This run uses the IHP SG13G2 PDK with a modified .lib file. The gates' delay, capacitance and power values were changed, so the results differ from those of the original IHP SG13G2. The other PDK files (.lef, .gds, wire RC) are unchanged.

File: config.mk
export PLATFORM = ihp-sg13g2
export DESIGN_NAME = periph_buttons
export DESIGN_NICKNAME = d
export VERILOG_FILES = /design/src/rtl/periph_buttons_pkg.sv /design/src/rtl/periph_buttons_debounce.sv /design/src/rtl/periph_buttons.sv
export SDC_FILE = /design/constraint.sdc
export NUM_CORES = 1
export LEC_CHECK = 0
export ABC_AREA = 1
export BUFFER_PORTS_ARGS = -buffer_cell sg13g2_buf_1
export CAP_MARGIN = 10
export CORE_ASPECT_RATIO = 0.8
export CORE_MARGIN = 20
export CORE_UTILIZATION = 60
export CTS_BUF_LIST = sg13g2_buf_4
export DETAILED_ROUTE_END_ITERATION = 12
export GPL_ROUTABILITY_DRIVEN = 0
export GPL_TIMING_DRIVEN = 0
export LIB_FILES = /design/modified/sg13g2_stdcell_typ_1p20V_25C.lib
export PLACE_DENSITY = 0.93
export SLEW_MARGIN = 10
export SYNTH_ARGS = -nofsm -noshare
export SYNTH_HDL_FRONTEND = slang
export SYNTH_SLANG_ARGS = --single-unit
File: constraint.sdc
create_clock -name clk -period 2.4 [get_ports clk]
set_input_delay 0.12 -clock clk [delete_from_list [all_inputs] [get_ports clk]]
set_output_delay 0.12 -clock clk [all_outputs]
set_load 0.01 [all_outputs]
File: src/rtl/periph_buttons_pkg.sv
// periph_buttons_pkg
//   Shared constants for the io-bus peripherals: register byte offsets of the
//   push-button block and the bus handshake state encoding, which periph_leds
//   reuses so both slaves speak the same read/write/ready protocol.
package periph_buttons_pkg;

  // Register byte offsets inside the block (bits [1:0] are always 0).
  localparam logic [31:0] BTN_REG_STATE = 32'h00;
  localparam logic [31:0] BTN_REG_EDGE  = 32'h04;
  localparam logic [31:0] BTN_REG_IRQEN = 32'h08;
  localparam logic [31:0] BTN_REG_RAW   = 32'h0C;
  localparam logic [31:0] BTN_REG_FALL  = 32'h10;

  // Slave side of the CPU data-bus handshake.
  typedef enum logic [1:0] {
    BUS_IDLE = 2'd0,
    BUS_WAIT = 2'd1,
    BUS_ACK  = 2'd2,
    BUS_DONE = 2'd3
  } bus_state_e;

endpackage

File: src/rtl/periph_buttons_debounce.sv
// btn_debounce
//   One button bit: 2-flop synchroniser followed by a consecutive-mismatch
//   counter. The stable level only follows the synchronised level after
//   DEB_CYCLES back-to-back clocks of disagreement.
// Ports:
//   clk, rst   clock and asynchronous active-high reset
//   pin_i      raw asynchronous pin
//   raw_o      synchroniser output
//   stable_o   debounced level
//   toggle_o   high in the clock whose edge flips stable_o
module btn_debounce #(
  parameter int DEB_CYCLES = 4
) (
  input  logic clk,
  input  logic rst,
  input  logic pin_i,
  output logic raw_o,
  output logic stable_o,
  output logic toggle_o
);

  localparam int CW = $clog2(DEB_CYCLES + 1);

  logic          meta_q;
  logic          sync_q;
  logic          stable_q;
  logic [CW-1:0] cnt_q;
  logic          mismatch;

  assign mismatch = (sync_q != stable_q);
  // The DEB_CYCLES-th consecutive mismatch is the one seen with the counter
  // already at DEB_CYCLES-1.
  assign toggle_o = mismatch && (cnt_q == CW'(DEB_CYCLES - 1));
  assign raw_o    = sync_q;
  assign stable_o = stable_q;

  always_ff @(posedge clk or posedge rst) begin
    if (rst) begin
      meta_q   <= 1'b0;
      sync_q   <= 1'b0;
      stable_q <= 1'b0;
      cnt_q    <= '0;
    end else begin
      meta_q <= pin_i;
      sync_q <= meta_q;
      if (toggle_o) begin
        stable_q <= sync_q;
        cnt_q    <= '0;
      end else if (mismatch) begin
        cnt_q <= cnt_q + CW'(1);
      end else begin
        cnt_q <= '0;
      end
    end
  end

endmodule

File: src/rtl/periph_buttons.sv
// periph_buttons
//   io-bus slave exposing debounced push-buttons: level state, sticky
//   rising-edge flags (write-1-to-clear), an interrupt mask and the raw
//   synchronised pins. Build option PERIPH_BUTTONS_FALL_EN adds a sticky
//   falling-edge register at 0x10 (needs ADDR_W >= 5).
// Ports:
//   clk, rst          clock and asynchronous active-high reset
//   addr              local byte address (bits [1:0] ignored)
//   data_in/data_out  write / read data
//   read, write       level requests held until ready
//   ready             one-clock completion pulse
//   buttons           raw asynchronous pins
//   irq               registered OR of pending, enabled flags
module periph_buttons
  import periph_buttons_pkg::*;
#(
  parameter int BTN_W       = 8,
  parameter int DEB_CYCLES  = 4,
  parameter int WAIT_STATES = 1,
  parameter int ADDR_W      = 4
) (
  input  logic              clk,
  input  logic              rst,
  input  logic [ADDR_W-1:0] addr,
  input  logic [31:0]       data_in,
  output logic [31:0]       data_out,
  input  logic              read,
  input  logic              write,
  output logic              ready,
  input  logic [BTN_W-1:0]  buttons,
  output logic              irq
);

  logic [BTN_W-1:0] raw;
  logic [BTN_W-1:0] stable;
  logic [BTN_W-1:0] toggle;
  logic [BTN_W-1:0] rise;

  for (genvar gi = 0; gi < BTN_W; gi++) begin : g_deb
    btn_debounce #(.DEB_CYCLES(DEB_CYCLES)) u_deb (
      .clk      (clk),
      .rst      (rst),
      .pin_i    (buttons[gi]),
      .raw_o    (raw[gi]),
      .stable_o (stable[gi]),
      .toggle_o (toggle[gi])
    );
  end

  // A toggle while the level is still 0 is a 0->1 transition at this edge.
  assign rise = toggle & ~stable;

  bus_state_e        state_q, state_d;
  logic [3:0]        wcnt_q, wcnt_d;
  logic [ADDR_W-3:0] addr_q, addr_d;
  logic [BTN_W-1:0]  wdata_q, wdata_d;
  logic              wr_q, wr_d;
  logic [BTN_W-1:0]  edge_q, edge_d;
  logic [BTN_W-1:0]  irqen_q, irqen_d;
  logic [BTN_W-1:0]  w1c_edge;
  logic [BTN_W-1:0]  pending;
  logic              irq_q;
  logic              commit;
  logic [31:0]       offset;
  logic [31:0]       rdata;
  logic              unused_bus;

  // Only the low BTN_W data bits and the word part of the address matter.
  assign unused_bus = ^{data_in, addr[1:0]};
  assign offset     = 32'({addr_q, 2'b00});

`ifdef PERIPH_BUTTONS_FALL_EN
  logic [BTN_W-1:0] fall_q, fall_d;
  logic [BTN_W-1:0] w1c_fall;
  assign pending = (edge_q | fall_q) & irqen_q;
`else
  assign pending = edge_q & irqen_q;
`endif

  // Read mux samples the live registers, so data reflects the ACK clock.
  always_comb begin
    rdata = '0;
    case (offset)
      BTN_REG_STATE: rdata = 32'(stable);
      BTN_REG_EDGE:  rdata = 32'(edge_q);
      BTN_REG_IRQEN: rdata = 32'(irqen_q);
      BTN_REG_RAW:   rdata = 32'(raw);
`ifdef PERIPH_BUTTONS_FALL_EN
      BTN_REG_FALL:  rdata = 32'(fall_q);
`endif
      default:       rdata = '0;
    endcase
  end

  // Bus handshake: next state and outputs.
  always_comb begin
    state_d  = state_q;
    wcnt_d   = wcnt_q;
    addr_d   = addr_q;
    wdata_d  = wdata_q;
    wr_d     = wr_q;
    ready    = 1'b0;
    data_out = '0;
    commit   = 1'b0;
    case (state_q)
      BUS_IDLE: begin
        if (read || write) begin
          addr_d  = addr[ADDR_W-1:2];
          wdata_d = data_in[BTN_W-1:0];
          // read+write together is served as a write
          wr_d    = write;
          if (WAIT_STATES > 0) begin
            state_d = BUS_WAIT;
            wcnt_d  = 4'(WAIT_STATES - 1);
          end else begin
            state_d = BUS_ACK;
          end
        end
      end
      BUS_WAIT: begin
        if (wcnt_q == 4'd0) state_d = BUS_ACK;
        else                wcnt_d  = wcnt_q - 4'd1;
      end
      BUS_ACK: begin
        ready   = 1'b1;
        commit  = wr_q;
        if (!wr_q) data_out = rdata;
        state_d = BUS_DONE;
      end
      BUS_DONE: begin
        // Wait for the master to drop the request so it is served once.
        if (!read && !write) state_d = BUS_IDLE;
      end
      default: state_d = BUS_IDLE;
    endcase
  end

  // Register writes; a new edge beats a same-clock clear.
  always_comb begin
    w1c_edge = '0;
    irqen_d  = irqen_q;
`ifdef PERIPH_BUTTONS_FALL_EN
    w1c_fall = '0;
`endif
    if (commit) begin
      case (offset)
        BTN_REG_EDGE:  w1c_edge = wdata_q;
        BTN_REG_IRQEN: irqen_d  = wdata_q;
`ifdef PERIPH_BUTTONS_FALL_EN
        BTN_REG_FALL:  w1c_fall = wdata_q;
`endif
        default: ;
      endcase
    end
    edge_d = (edge_q & ~w1c_edge) | rise;
`ifdef PERIPH_BUTTONS_FALL_EN
    fall_d = (fall_q & ~w1c_fall) | (toggle & stable);
`endif
  end

  always_ff @(posedge clk or posedge rst) begin
    if (rst) begin
      state_q <= BUS_IDLE;
      wcnt_q  <= '0;
      addr_q  <= '0;
      wdata_q <= '0;
      wr_q    <= 1'b0;
      edge_q  <= '0;
      irqen_q <= '0;
      irq_q   <= 1'b0;
    end else begin
      state_q <= state_d;
      wcnt_q  <= wcnt_d;
      addr_q  <= addr_d;
      wdata_q <= wdata_d;
      wr_q    <= wr_d;
      edge_q  <= edge_d;
      irqen_q <= irqen_d;
      irq_q   <= |pending;
    end
  end

`ifdef PERIPH_BUTTONS_FALL_EN
  always_ff @(posedge clk or posedge rst) begin
    if (rst) fall_q <= '0;
    else     fall_q <= fall_d;
  end
`endif

  assign irq = irq_q;

endmodule
File: ihp-sg13g2_excerpts/config.mk
# From ihp-sg13g2/config.mk (excerpt)
# The design's config.mk overrides what is set with ?=.
export DONT_USE_CELLS += \
sg13g2_lgcp_1 \
sg13g2_sighold \
sg13g2_slgcp_1 \
sg13g2_dfrbp_2
export IO_PLACER_V ?= Metal2
export IO_PLACER_H ?= Metal3
export MIN_ROUTING_LAYER    ?= Metal2
export MAX_ROUTING_LAYER    ?= Metal5
File: ihp-sg13g2_excerpts/tech.lef
# From ihp-sg13g2/lef/sg13g2_tech.lef (excerpt)
LAYER Metal2
  TYPE ROUTING ;
  DIRECTION VERTICAL ;
  PITCH 0.48 ;
  WIDTH 0.20 ;
END Metal2
LAYER Metal3
  TYPE ROUTING ;
  DIRECTION HORIZONTAL ;
  PITCH 0.42 ;
  WIDTH 0.20 ;
END Metal3
LAYER Metal4
  TYPE ROUTING ;
  DIRECTION VERTICAL ;
  PITCH 0.48 ;
  WIDTH 0.20 ;
END Metal4
LAYER Metal5
  TYPE ROUTING ;
  DIRECTION HORIZONTAL ;
  PITCH 0.42 ;
  WIDTH 0.20 ;
END Metal5
# From ihp-sg13g2/lef/sg13g2_stdcell.lef (excerpt)
SITE CoreSite
  CLASS CORE ;
  SIZE 0.48 BY 3.78 ;
END CoreSite
File: ihp-sg13g2_excerpts/setRC.tcl
# From ihp-sg13g2/setRC.tcl (excerpt)
# kohm/um and pF/um, for estimates until the routed wires are extracted.
set_layer_rc -layer Metal2 -resistance 2.53519E-03 -capacitance 1.69121E-04
set_layer_rc -layer Metal3 -resistance 1.54329E-03 -capacitance 1.82832E-04
set_layer_rc -layer Metal4 -resistance 6.31424E-04 -capacitance 1.66454E-04
set_layer_rc -layer Metal5 -resistance 6.84051E-04 -capacitance 8.57431E-05
set_wire_rc -signal -resistance 2.07259E-03 -capacitance 1.73072E-04
set_wire_rc -clock -resistance 2.48603E-03 -capacitance 1.44812E-04
File: ihp-sg13g2_excerpts/modified/cells.lib
/* modified .lib (not the original values) */
/* An excerpt, not the whole library; the values are the modified ones that the flow read. Cells:
   for some kinds of gate, the type with the most instances after synthesis (run 1). Some cells of
   the worst setup path after synthesis (run 1) are included. Delay tables are given for some arcs
   of that path, cut to the rows and columns near its slews and loads. The other tables are samples,
   cut to their first index points. Other cells, attributes and tables are omitted. */
/* /design/modified/sg13g2_stdcell_typ_1p20V_25C.lib (modified) */
library (sg13g2_stdcell_typ_1p20V_25C) {
  delay_model : table_lookup;
  capacitive_load_unit (1,pf);
  leakage_power_unit : "1pW";
  time_unit : "1ns";
  voltage_unit : "1V";
  input_threshold_pct_fall : 50;
  input_threshold_pct_rise : 50;
  nom_voltage : 1.2;
  output_threshold_pct_fall : 50;
  output_threshold_pct_rise : 50;
  slew_lower_threshold_pct_fall : 20;
  slew_lower_threshold_pct_rise : 20;
  slew_upper_threshold_pct_fall : 80;
  slew_upper_threshold_pct_rise : 80;
  power_lut_template (POWER_7x7ds1) {
    variable_1 : input_transition_time;
    variable_2 : total_output_net_capacitance;
  }
  lu_table_template (TIMING_DELAY_7x7ds1) {
    variable_1 : input_net_transition;
    variable_2 : total_output_net_capacitance;
  }
  power_lut_template (passive_POWER_7x1ds1) {
    variable_1 : input_transition_time;
  }
  cell (sg13g2_a22oi_1) {
    area : 10.8486;
    cell_leakage_power : 183.302;
    pin (Y) {
      direction : "output";
      function : "!((A1*A2)+(B1*B2))";
      max_capacitance : 0.3;
      timing () {
        related_pin : "A1";
        timing_sense : negative_unate;
        timing_type : combinational;
        cell_rise (TIMING_DELAY_7x7ds1) {
          index_1 ("0.0186, 0.0966");
          index_2 ("0.001, 0.0234, 0.039");
          values ( \
            "0.0638089, 0.218949, 0.325374", \
            "0.096793, 0.25825, 0.365116" \
          );
        }
      }
    }
    pin (A1) {
      direction : "input";
      capacitance : 0.00338293;
      rise_capacitance : 0.00335782;
      fall_capacitance : 0.00340805;
    }
    pin (A2) {
      direction : "input";
      capacitance : 0.0033743;
      rise_capacitance : 0.0034303;
      fall_capacitance : 0.00331832;
    }
    pin (B1) {
      direction : "input";
      capacitance : 0.00331128;
      rise_capacitance : 0.0034608;
      fall_capacitance : 0.00316176;
    }
    pin (B2) {
      direction : "input";
      capacitance : 0.00328678;
      rise_capacitance : 0.00335588;
      fall_capacitance : 0.00321768;
    }
  }
  cell (sg13g2_and2_1) {
    area : 9.072;
    cell_leakage_power : 156.875;
    pin (X) {
      direction : "output";
      function : "(A*B)";
      max_capacitance : 0.3;
      timing () {
        related_pin : "A";
        timing_sense : positive_unate;
        timing_type : combinational;
        cell_rise (TIMING_DELAY_7x7ds1) {
          index_1 ("0.0186, 0.0966");
          index_2 ("0.001, 0.0234");
          values ( \
            "0.0424304, 0.0864525", \
            "0.0630318, 0.107677" \
          );
        }
      }
    }
    pin (A) {
      direction : "input";
      capacitance : 0.0020849;
      rise_capacitance : 0.00208638;
      fall_capacitance : 0.00208341;
    }
    pin (B) {
      direction : "input";
      capacitance : 0.00207962;
      rise_capacitance : 0.00212339;
      fall_capacitance : 0.00203585;
    }
  }
  cell (sg13g2_buf_1) {
    area : 7.2576;
    cell_leakage_power : 124.658;
    pin (X) {
      direction : "output";
      function : "A";
      max_capacitance : 0.3;
    }
    pin (A) {
      direction : "input";
      capacitance : 0.00183335;
      rise_capacitance : 0.00185711;
      fall_capacitance : 0.00180958;
    }
  }
  cell (sg13g2_buf_8) {
    area : 23.5872;
    pin (X) {
      direction : "output";
      function : "A";
      max_capacitance : 2.4;
      timing () {
        related_pin : "A";
        timing_sense : positive_unate;
        timing_type : combinational;
        cell_fall (TIMING_DELAY_7x7ds1) {
          index_1 ("0.0186, 0.0966");
          index_2 ("0.001, 0.1872");
          values ( \
            "0.0592584, 0.120869", \
            "0.0941861, 0.156934" \
          );
        }
      }
    }
    pin (A) {
      direction : "input";
      capacitance : 0.00693828;
      rise_capacitance : 0.00705417;
      fall_capacitance : 0.0068224;
    }
  }
  cell (sg13g2_dfrbpq_1) {
    area : 48.9888;
    cell_leakage_power : 377.782;
    pin (Q) {
      direction : "output";
      function : "IQ";
      max_capacitance : 0.3;
      timing () {
        related_pin : "CLK";
        timing_sense : non_unate;
        timing_type : rising_edge;
        cell_fall (TIMING_DELAY_7x7ds1) {
          index_1 ("0.0186, 0.0966");
          index_2 ("0.001, 0.0234, 0.039");
          values ( \
            "0.145028, 0.196571, 0.229107", \
            "0.18038, 0.232042, 0.264707" \
          );
        }
      }
    }
    pin (CLK) {
      direction : "input";
      capacitance : 0.00235423;
      rise_capacitance : 0.00252395;
      fall_capacitance : 0.00215622;
      internal_power () {
        rise_power (passive_POWER_7x1ds1) {
          index_1 ("0.0186, 0.0966");
          values ( \
            "0.0187796, 0.0181228" \
          );
        }
      }
    }
    pin (D) {
      direction : "input";
      capacitance : 0.00120668;
      rise_capacitance : 0.0011981;
      fall_capacitance : 0.00121526;
    }
    pin (RESET_B) {
      direction : "input";
      capacitance : 0.00432366;
      rise_capacitance : 0.0043321;
      fall_capacitance : 0.00431662;
    }
    ff (IQ,IQN) {
      clear : "RESET_B'";
      clocked_on : "CLK";
      next_state : "D";
    }
  }
  cell (sg13g2_inv_1) {
    area : 5.4432;
    cell_leakage_power : 39.062;
    pin (Y) {
      direction : "output";
      function : "!(A)";
      max_capacitance : 0.3;
      internal_power () {
        related_pin : "A";
        rise_power (POWER_7x7ds1) {
          index_1 ("0.0186, 0.0966");
          index_2 ("0.001, 0.0234, 0.039");
          values ( \
            "0.00265715, 0.00341693, 0.00340648", \
            "0.00265636, 0.00299399, 0.00312814" \
          );
        }
      }
    }
    pin (A) {
      direction : "input";
      capacitance : 0.00326889;
      rise_capacitance : 0.00332789;
      fall_capacitance : 0.00320991;
    }
  }
  cell (sg13g2_inv_4) {
    area : 10.8864;
    pin (Y) {
      direction : "output";
      function : "!(A)";
      max_capacitance : 1.2;
      timing () {
        related_pin : "A";
        timing_sense : negative_unate;
        timing_type : combinational;
        cell_rise (TIMING_DELAY_7x7ds1) {
          index_1 ("0.0186, 0.0966, 0.174");
          index_2 ("0.001, 0.0936");
          values ( \
            "0.0105273, 0.053178", \
            "0.0195716, 0.0798991", \
            "0.0239217, 0.101014" \
          );
        }
      }
    }
    pin (A) {
      direction : "input";
      capacitance : 0.0127921;
      rise_capacitance : 0.0130214;
      fall_capacitance : 0.0125626;
    }
  }
  cell (sg13g2_nand2_1) {
    area : 7.2576;
    cell_leakage_power : 87.7452;
    pin (Y) {
      direction : "output";
      function : "!(A*B)";
      max_capacitance : 0.3;
      internal_power () {
        related_pin : "B";
        rise_power (POWER_7x7ds1) {
          index_1 ("0.0186, 0.0966");
          index_2 ("0.001, 0.0234");
          values ( \
            "0.00345267, 0.00371381", \
            "0.00318265, 0.00347287" \
          );
        }
      }
    }
    pin (A) {
      direction : "input";
      capacitance : 0.00222217;
      rise_capacitance : 0.00225428;
      fall_capacitance : 0.00219005;
    }
    pin (B) {
      direction : "input";
      capacitance : 0.00229315;
      rise_capacitance : 0.00238394;
      fall_capacitance : 0.00220235;
    }
  }
  cell (sg13g2_nand3_1) {
    area : 9.072;
    pin (Y) {
      direction : "output";
      function : "!(A*B*C)";
      max_capacitance : 0.3;
      timing () {
        related_pin : "A";
        timing_sense : negative_unate;
        timing_type : combinational;
        cell_fall (TIMING_DELAY_7x7ds1) {
          index_1 ("0.0186, 0.0966, 0.174");
          index_2 ("0.001, 0.0234");
          values ( \
            "0.0369009, 0.151404", \
            "0.0583133, 0.182348", \
            "0.0719319, 0.211956" \
          );
        }
      }
    }
    pin (A) {
      direction : "input";
      capacitance : 0.00221742;
      rise_capacitance : 0.00224512;
      fall_capacitance : 0.00218973;
    }
    pin (B) {
      direction : "input";
      capacitance : 0.00231731;
      rise_capacitance : 0.00239848;
      fall_capacitance : 0.00223613;
    }
    pin (C) {
      direction : "input";
      capacitance : 0.00229396;
      rise_capacitance : 0.00238719;
      fall_capacitance : 0.00220073;
    }
  }
  cell (sg13g2_nor3_1) {
    area : 9.072;
    cell_leakage_power : 100.789;
    pin (Y) {
      direction : "output";
      function : "!(A+B+C)";
      max_capacitance : 0.3;
      timing () {
        related_pin : "A";
        timing_sense : negative_unate;
        timing_type : combinational;
        cell_rise (TIMING_DELAY_7x7ds1) {
          index_1 ("0.0186, 0.0966, 0.174");
          index_2 ("0.001, 0.0234, 0.039");
          values ( \
            "0.0752313, 0.27009, 0.403899", \
            "0.100293, 0.296924, 0.431153", \
            "0.115514, 0.318189, 0.452628" \
          );
        }
      }
    }
    pin (A) {
      direction : "input";
      capacitance : 0.00352285;
      rise_capacitance : 0.00347505;
      fall_capacitance : 0.00357063;
    }
    pin (B) {
      direction : "input";
      capacitance : 0.00353604;
      rise_capacitance : 0.0035248;
      fall_capacitance : 0.0035473;
    }
    pin (C) {
      direction : "input";
      capacitance : 0.00339155;
      rise_capacitance : 0.00348213;
      fall_capacitance : 0.00330097;
    }
  }
  cell (sg13g2_o21ai_1) {
    area : 9.072;
    cell_leakage_power : 127.906;
    pin (Y) {
      direction : "output";
      function : "!((A1+A2)*B1)";
      max_capacitance : 0.3;
      timing () {
        related_pin : "A2";
        timing_sense : negative_unate;
        timing_type : combinational;
        cell_rise (TIMING_DELAY_7x7ds1) {
          index_1 ("0.0186, 0.0966");
          index_2 ("0.001, 0.0234");
          values ( \
            "0.0672564, 0.248819", \
            "0.101082, 0.289791" \
          );
        }
      }
    }
    pin (A1) {
      direction : "input";
      capacitance : 0.00370871;
      rise_capacitance : 0.0038106;
      fall_capacitance : 0.00360681;
    }
    pin (A2) {
      direction : "input";
      capacitance : 0.00367466;
      rise_capacitance : 0.00388029;
      fall_capacitance : 0.00346903;
    }
    pin (B1) {
      direction : "input";
      capacitance : 0.00353059;
      rise_capacitance : 0.00362958;
      fall_capacitance : 0.0034316;
    }
  }
  cell (sg13g2_or2_1) {
    area : 9.072;
    cell_leakage_power : 133.278;
    pin (X) {
      direction : "output";
      function : "(A+B)";
      max_capacitance : 0.3;
      timing () {
        related_pin : "A";
        timing_sense : positive_unate;
        timing_type : combinational;
        cell_rise (TIMING_DELAY_7x7ds1) {
          index_1 ("0.0186, 0.0966, 0.174");
          index_2 ("0.001, 0.0234, 0.039");
          values ( \
            "0.0496027, 0.10766, 0.145881", \
            "0.0823068, 0.140825, 0.179092", \
            "0.103397, 0.16268, 0.200912" \
          );
        }
      }
    }
    pin (A) {
      direction : "input";
      capacitance : 0.002765;
      rise_capacitance : 0.00275442;
      fall_capacitance : 0.00277557;
    }
    pin (B) {
      direction : "input";
      capacitance : 0.00257277;
      rise_capacitance : 0.00263084;
      fall_capacitance : 0.0025147;
    }
  }
  cell (sg13g2_tielo) {
    area : 7.2576;
    cell_leakage_power : 76.3594;
    pin (L_LO) {
      direction : "output";
      function : "0";
    }
  }
  cell (sg13g2_xnor2_1) {
    area : 14.5152;
    cell_leakage_power : 132.442;
    pin (Y) {
      direction : "output";
      function : "!(A^B)";
      max_capacitance : 0.3;
      timing () {
        related_pin : "A";
        timing_sense : non_unate;
        timing_type : combinational;
        cell_rise (TIMING_DELAY_7x7ds1) {
          index_1 ("0.0186, 0.0966");
          index_2 ("0.001, 0.0234");
          values ( \
            "0.0652753, 0.223698", \
            "0.0983254, 0.2623" \
          );
        }
      }
    }
    pin (A) {
      direction : "input";
      capacitance : 0.00579044;
      rise_capacitance : 0.00582463;
      fall_capacitance : 0.00575626;
    }
    pin (B) {
      direction : "input";
      capacitance : 0.00524096;
      rise_capacitance : 0.0052629;
      fall_capacitance : 0.00521902;
    }
  }
}
The following results are with the modified .lib, not the original.
* Cells and area after synthesis (run 1), for the excerpt's cell types
** Cells by type
- nand2_1 :: number 149, area 1081.4 sq um
- inv_1 :: number 88, area 479.0 sq um
- dfrbpq_1 :: number 82, area 4017.1 sq um
- o21ai_1 :: number 27, area 244.9 sq um
- buf_1 :: number 24, area 174.2 sq um
- nor3_1 :: number 16, area 145.2 sq um
- and2_1 :: number 13, area 117.9 sq um
- xnor2_1 :: number 8, area 116.1 sq um
- nand3_1 :: number 7, area 63.5 sq um
- or2_1 :: number 4, area 36.3 sq um
- buf_8 :: number 1, area 23.6 sq um
- inv_4 :: number 1, area 10.9 sq um
- a22oi_1 :: number 1, area 10.8 sq um
- tielo :: number 1, area 7.3 sq um
- other types (11) :: number 42, area 408.2 sq um
- total :: number 464, area 6936.4 sq um

* Cell delays on the worst setup path before layout (run 1)
OpenSTA, ideal clock, no wires.
** Start of the path
- Path kind :: reg-to-reg
- Clock arrival at the launching flip-flop :: 0.0000 ns
** Arcs
- dfrbpq_1 :: timing arc CLK->Q, edges rise->fall, slew at the input 0.0000 ns, load capacitance 0.0234 pF, cell delay 0.1881 ns, output arrival 0.1881 ns
- inv_4 :: timing arc A->Y, edges fall->rise, slew at the input 0.0740 ns, load capacitance 0.0093 pF, cell delay 0.0219 ns, output arrival 0.2100 ns
- nand3_1 :: timing arc A->Y, edges rise->fall, slew at the input 0.0171 ns, load capacitance 0.0096 pF, cell delay 0.0804 ns, output arrival 0.2903 ns
- inv_1 :: timing arc A->Y, edges fall->rise, slew at the input 0.0877 ns, load capacitance 0.0044 pF, cell delay 0.0318 ns, output arrival 0.3221 ns
- nand2_2 :: timing arc A->Y, edges rise->fall, slew at the input 0.0251 ns, load capacitance 0.0200 pF, cell delay 0.0604 ns, output arrival 0.3825 ns
- buf_8 :: timing arc A->X, edges fall->fall, slew at the input 0.0596 ns, load capacitance 0.0321 pF, cell delay 0.0880 ns, output arrival 0.4705 ns
- o21ai_1 :: timing arc A2->Y, edges fall->rise, slew at the input 0.0271 ns, load capacitance 0.0012 pF, cell delay 0.0726 ns, output arrival 0.5431 ns
** End of the path
- Arrival time :: 0.5431 ns
- Data required time :: 2.2796 ns
- Slack :: 1.7365 ns

The following results are with the modified .lib, not the original.
==> results of run 1 <==
-- timing repair --
| item | CTS | global route |
|---|---|---|
| hold buffers | 8 | 4 |
| setup buffers | 0 | 0 |
| endpoints found under the hold margin | 8 | 4 |
-- per-stage QoR --
step           setup WS [ns]  power (uW)  area [um2]  hold slack (ns)  utilization
6_report                1.11        6490        8100           0.0265        0.745
3_3_place_gp           0.962        5440        7330            0.172        0.673
2_1_floorplan           1.33        5240        7100            0.150            -
5_1_grt                0.960        6730        8100           0.0111        0.745
3_5_place_dp            1.29        5550        7460            0.172        0.685
4_1_cts                 1.11        6490        8040           0.0118        0.739
-- tightest hold or removal path, stage by stage --
cell and delay, ns:
buf_1 0.05, inv_1 0.02, o21ai_1 0.06
-- synthesized netlist by cell type (2+ instances only) --
cell	count
o21ai_1	27
or2_1	4
nand2b_1	12
buf_1	24
xnor2_1	8
nand4_1	5
nor2_1	11
and2_1	13
nand2_1	149
inv_1	88
nand3_1	7
dfrbpq_1	82
buf_4	2
nor3_1	16
nand3b_1	6
-- path summary, 6_finish.rpt --
path / startpoint / end / slack [ns] / cells past startpoint
max in group asynchronous: rst / g_deb[7].u_deb.cnt_q[2] / 1.68 / 5
worst max-delay path: addr_q[1] / data_out[7] / 1.11 / 8
worst min register to register: g_deb[2].u_deb.meta_q / g_deb[2].u_deb.raw_o / 0.18 / 0
worst max register to register: addr_q[1] / irqen_q[6] / 1.24 / 7
worst min-delay path: data_in[4] / wdata_q[4] / 0.03 / 3
min in group asynchronous: rst / wr_q / 0.22 / 3
-- per-layer routing --
layer | routed length (um) | up-vias | share of wire
Metal1 | - | 1633 | -
Metal2 | 6690 | 1397 | 0.53
Metal3 | 4910 | 131 | 0.39
Metal4 | 1000 | 2 | 0.079
Metal5 | 20 | - | 0.0016
-- power groups by stage --
stage	logic (uW)	registers (uW)	clock network, uW
global route	1380	4350	1000
detailed placement	1200	4350	0
CTS	1230	4310	945
floorplan	945	4290	0
global placement	1110	4330	0
finish	1240	4320	937
-- kinds of logic after synthesis --
| kind of cell | count (synthesis) | synth area share |
|---|---|---|
| AOI/OAI and AO/OA | 29 | 0.0382 |
| other | 1 | 0.00105 |
| and+or+nand+nor | 226 | 0.259 |
| xor gates and xnor gates | 8 | 0.0167 |
| DFF | 82 | 0.579 |
| buffers and inverters | 118 | 0.106 |
-- flip-flops by register name, indices dropped and copies added (netlist names) --
| register | cells |
|---|---|
| addr_q | 2 |
| g_deb.u_deb.meta_q | 8 |
| irq | 1 |
| edge_q | 8 |
| g_deb.u_deb.cnt_q | 24 |
| g_deb.u_deb.stable_o | 8 |
| irqen_q | 8 |
| state_q | 2 |
| g_deb.u_deb.raw_o | 8 |
| wdata_q | 8 |
| wcnt_q | 4 |
| wr_q | 1 |
-- final cells by class --
class                   count  share of cell area
flip-flops and latches     82               0.496
multi-input cells         263               0.269
repair buffers             61              0.0681
inverters                  90              0.0613
clock buffers              31              0.0555
plain buffers              28              0.0291
tie cells                  24              0.0215
==> run_results.csv, run 1 <==
group,metric,value,unit
status,status,"finished, violations left",
status,violations,"max-fanout violations",
floorplanning,die_area,21800,um2
detailed_routing,vias,3163,
min_path,hp-class,"input pin to flip-flop",
detailed_routing,ant_nets,0,
clock_network,cts_tree,"done",
timing,drv_fanout,1,
grt,busiest_layer,"Metal2",
clock_network,numClockSinks,82,
yosys,synth_top_area_frac,0.579,
timing,maxSlewViolCount,0,
timing,fin_crit,1.29,ns
timing,max_freq,773,MHz
grt,use_metal2,0.230,
pwr,clkPwrFrac,0.144,
detailed_routing,drt_iter0_drc,237,
yosys,ys_top_cells_by_area,"dfrbpq_1 58%, nand2_1 16%, inv_1 6.9%",
floorplanning,rows,24,
clock_network,clk_pin_slew,0.05,ns
finish,layout-drive-gt1-share,0.0674,
finish,multi_input_area,2180,um2
pwr,p_per_area,801,nW/um2
pwr,switchingPower,1060,uW
grt,grtUsagemetal3,0.112,
floorplanning,die_h,136,um
finish,seq_area,4020,um2
pwr,vdd_drop_max,9.93,mV
clock_network,htreeDepth,4,
clock_network,cts_buffer_depth,2,
pwr,pwr-share-comb,0.191,
timing,tns,0,ns
timing,worstMarginPinSlew,0.411,ns
floorplanning,io_pins,82,
yosys,synth_top_area_cell,"dfrbpq_1",
finish,layout_commonest_cell,"nand2_1",
grt,grt_pass1_vias,3042,
grt,grt_start_max_net_pins,17,
pwr,netSwitchingFraction,0.164,
setup_path,critPathRequiredTime,2.28,ns
finish,layout.nets,615,
setup_path,crit_chain,"inv_1 > nor2_1 > nand2_1 > and2_1 > nand2b_1 > nand2_1 > inv_1 > buf_1",
finish,synthToLayoutAreaGrowth,16.8,%
finish,fillers,445,
timing,clock_skew,0.00922,ns
pwr,leakagePower,0.263,uW
yosys,synthCells,464,
timing,finalHoldViolCount,0,
grt,grt_use_metal4,0.00325,
setup_path,crit_type,"flip-flop to output port",
setup_path,critPathBufInv,3,
setup_path,cp_slowest_cell,"nor2_1",
grt,antenna_found_initial,0,
yosys,ys.flop_type,"dfrbpq_1",
timing,rsz0062_at_grt,"no",
detailed_routing,via_per_inst,5.46,
grt,track_usage,0.0819,
grt,grt_pass1_wl,19800,um
detailed_routing,drc_errors,0,
timing,relSlewSlack,0.836,
setup_path,critical_path.top_delay_family,"simple AND/OR/NAND/NOR gates",
floorplanning,taps,0,
timing,setup_violations,0,
floorplanning,initial_core_util,0.637,
finish,n_antenna_cell,0,
clock_network,clk_latency,0.26,ns
place,dp_hpwl,9100,um
yosys,synth.distinct_cells,25,
grt,overflow,0,
floorplanning,fp.coreArea,10900,um2
setup_path,cp.arrival,1.17,ns
place,dp.cells,536,
timing,fin_crit_sh,0.539,
clock_network,root_buffer,"buf_4",
setup_path,critPathCaptureType,"output port",
yosys,syn_area,6940,um2
setup_path,critPathLaunchType,"flip-flop",
place,io_buffers,31,
setup_path,cp_max_fo,8,
yosys,synth-seq-cells,82,
detailed_routing,routed_wl,12600,um
pwr,p_int,5430,uW
yosys,yosysWarnings,1,
yosys,yosysSeqAreaShare,0.579,
job,drv_cap,0,
pwr,seqPwrFrac,0.665,
clock_network,cts_resized,0,
finish,final_cell_mix,"149 x nand2_1, 88 x inv_1, 82 x dfrbpq_1",
finish,final_cells,579,
detailed_routing,firstDrtPassIters,4,
setup_path,max_stage_delay,0.32,ns
detailed_routing,wl_per_cell,21.8,um
clock_network,cts_buffers,17,
floorplanning,fp.dieW,160,um
yosys,avgSynthCellArea,14.9,um2
(Power assumes the default switching activity.)
==> run 2, diff against run 1 <==
--- a/config.mk
+++ b/config.mk
@@ -10,13 +10,13 @@
 export CAP_MARGIN = 10
 export CORE_ASPECT_RATIO = 0.8
 export CORE_MARGIN = 20
-export CORE_UTILIZATION = 60
+export CORE_UTILIZATION = 56
 export CTS_BUF_LIST = sg13g2_buf_4
 export DETAILED_ROUTE_END_ITERATION = 12
 export GPL_ROUTABILITY_DRIVEN = 0
 export GPL_TIMING_DRIVEN = 0
 export LIB_FILES = /design/modified/sg13g2_stdcell_typ_1p20V_25C.lib
-export PLACE_DENSITY = 0.93
+export PLACE_DENSITY = 0.88
 export SLEW_MARGIN = 10
 export SYNTH_ARGS = -nofsm -noshare
 export SYNTH_HDL_FRONTEND = slang
==> constraint.sdc (replaced) <==
create_clock -name clk -period 1.3 [get_ports clk]
set_input_delay 0.065 -clock clk [delete_from_list [all_inputs] [get_ports clk]]
set_output_delay 0.065 -clock clk [all_outputs]
set_load 0.01 [all_outputs]
The following results are with the modified .lib, not the original.
==> run 2 against run 1 <==
Against the previous run: the flow still finishes with violations (max-fanout violations); cell area grew 1.5%; worst setup slack lost 0.95 ns; clock power grew 82%; die area grew 5.2%; power grew 84%; global-route usage shrank 0.91 points; worst hold slack gained 0.049 ns; critical endpoint is now irqen_q[4]; largest cell class unchanged.
==> run_results.csv, run 2 (synthesized netlist as in run 1, its figures left out) <==
group,metric,value,unit
clock_network,cts_buffers,17,
clock_network,numClockSinks,82,
floorplanning,die_area,22900,um2
floorplanning,fp.dieW,164,um
clock_network,cts_tree,"done",
setup_path,crit_chain,"inv_1 > nand2_1 > inv_2 > buf_1 > nand2_2 > buf_8 > buf_1 > o21ai_1",
timing,tns,0,ns
grt,track_usage,0.0728,
timing,worstMarginPinSlew,0.220,ns
finish,layout_commonest_cell,"nand2_1",
pwr,p_per_area,1450,nW/um2
setup_path,cp_slowest_cell,"dfrbpq_1",
finish,final_util,0.703,
setup_path,max_stage_delay,0.20,ns
place,dp_hpwl,8780,um
timing,fin_crit,1.14,ns
finish,layout-drive-gt1-share,0.0717,
pwr,leakagePower,0.310,uW
setup_path,critPathRequiredTime,1.43,ns
setup_path,critPathCaptureType,"flip-flop",
floorplanning,rows,25,
status,status,"finished, violations left",
grt,grt_pass1_vias,2985,
timing,relSlewSlack,0.912,
setup_path,crit_top_cell,"buf_1",
finish,fillers,539,
clock_network,cts_buffer_depth,2,
finish,final_cell_mix,"149 x nand2_1, 88 x inv_1, 82 x dfrbpq_1",
detailed_routing,drt_iter0_drc,221,
detailed_routing,firstDrtPassIters,4,
timing,rsz0062_at_grt,"no",
clock_network,htreeDepth,4,
timing,finalHoldViolCount,0,
floorplanning,io_pins,82,
finish,synthToLayoutAreaGrowth,18.7,%
timing,clock_skew,0.00520,ns
finish,layout.nets,622,
finish,n_antenna_cell,0,
grt,grt_start_max_net_pins,17,
detailed_routing,wl_per_cell,20.5,um
setup_path,crit_type,"flip-flop to flip-flop",
detailed_routing,via_per_inst,5.27,
floorplanning,initial_core_util,0.593,
timing,drv_fanout,1,
finish,regMostFlops,"g_deb.u_deb.cnt_q",
grt,antenna_found_initial,0,
grt,grt_pass1_wl,18800,um
place,io_buffers,31,
finish,seq_area,4020,um2
setup_path,cp_max_fo,8,
min_path,hp-class,"input pin to flip-flop",
timing,setup_violations,0,
timing,fin_crit_sh,0.877,
detailed_routing,drc_errors,0,
pwr,vdd_drop_max,33.3,mV
setup_path,critical_path.top_delay_family,"buffers and inverters",
clock_network,clk_latency,0.26,ns
job,drv_cap,0,
floorplanning,taps,0,
detailed_routing,vias,3086,
floorplanning,die_h,140,um
finish,multi_input_area,2190,um2
setup_path,cp.arrival,1.27,ns
finish,largest_register_ffs,24,
detailed_routing,ant_nets,0,
timing,max_freq,877,MHz
clock_network,root_buffer,"buf_4",
clock_network,postCtsSetupBuffers,0,
status,violations,"max-fanout violations",
grt,overflow,0,
detailed_routing,routed_wl,12000,um
setup_path,critPathLaunchType,"flip-flop",
setup_path,critPathBufInv,5,
pwr,total_power,12000,uW
floorplanning,fp.coreArea,11700,um2
timing,maxSlewViolCount,0,
clock_network,clk_pin_slew,0.04,ns
run 2: cell count changes in the layout (fill, tap and decap cells not counted):
cell / delta
nor2_1: -3
dlygate4sd3_1: +7
nor2_2: +3
run 2: stage by stage:
step           std cells  area [um2]  worst slack [ns]  hold WS, ns
2_1_floorplan        487        7100             0.286       0.0953
3_3_place_gp         518        7330           -0.0775        0.143
3_5_place_dp         536        7460             0.212        0.143
4_1_cts              586        8220            0.0336       0.0577
5_1_grt              586        8230            0.0612       0.0722
6_report             586        8230             0.160       0.0754
run 2: area by class of cell:
cell class,instances,share of cell area
Buffer,28,0.0287
Clock buffer,31,0.0547
Inverter,90,0.0604
Multi-Input combinational cell,263,0.266
Sequential cell,82,0.488
Tie cell,24,0.0212
Timing Repair Buffer,68,0.0809
run 2: where the power goes:
part	switching [uW]	internal, uW
clock	541	1170
combinational	1040	1260
sequential	339	7620
run 2: path summary, 6_finish.rpt:
| kind | start | endpoint | slack, ns | depth (start not counted) |
|---|---|---|---|---|
| worst max-delay path | addr_q[0] | irqen_q[4] | 0.16 | 8 |
| worst min-delay path | read | state_q[0] | 0.08 | 6 |
| worst max register to register | addr_q[0] | irqen_q[4] | 0.16 | 8 |
| worst min register to register | g_deb[7].u_deb.meta_q | g_deb[7].u_deb.raw_o | 0.18 | 0 |
| max in group asynchronous | rst | g_deb[6].u_deb.stable_o | 0.52 | 6 |
| min in group asynchronous | rst | wcnt_q[2] | 0.15 | 3 |
run 2: worst min-delay path, stage by stage:
cell     delay (ns)
buf_1          0.05
inv_1          0.02
nand3_1        0.03
nand2_1        0.06
nand3_1        0.04
nand2_1        0.04
run 2: routing by layer:
layer   vias up  wire, um  part of all wire  GRT usage
Metal1     1647         -                 -          -
Metal2     1339      6690              0.56      0.194
Metal3      100      4860              0.41      0.106
Metal4        0       449             0.037   0.000982
Metal5        -         0                 0          0
run 2: timing repair:
| item | CTS | global route |
|---|---|---|
| resized for setup | 0 | 3 |
| hold buffers | 19 | 0 |
| hold endpoints to repair | 19 | 0 |
| setup endpoints to repair | 0 | 8 |
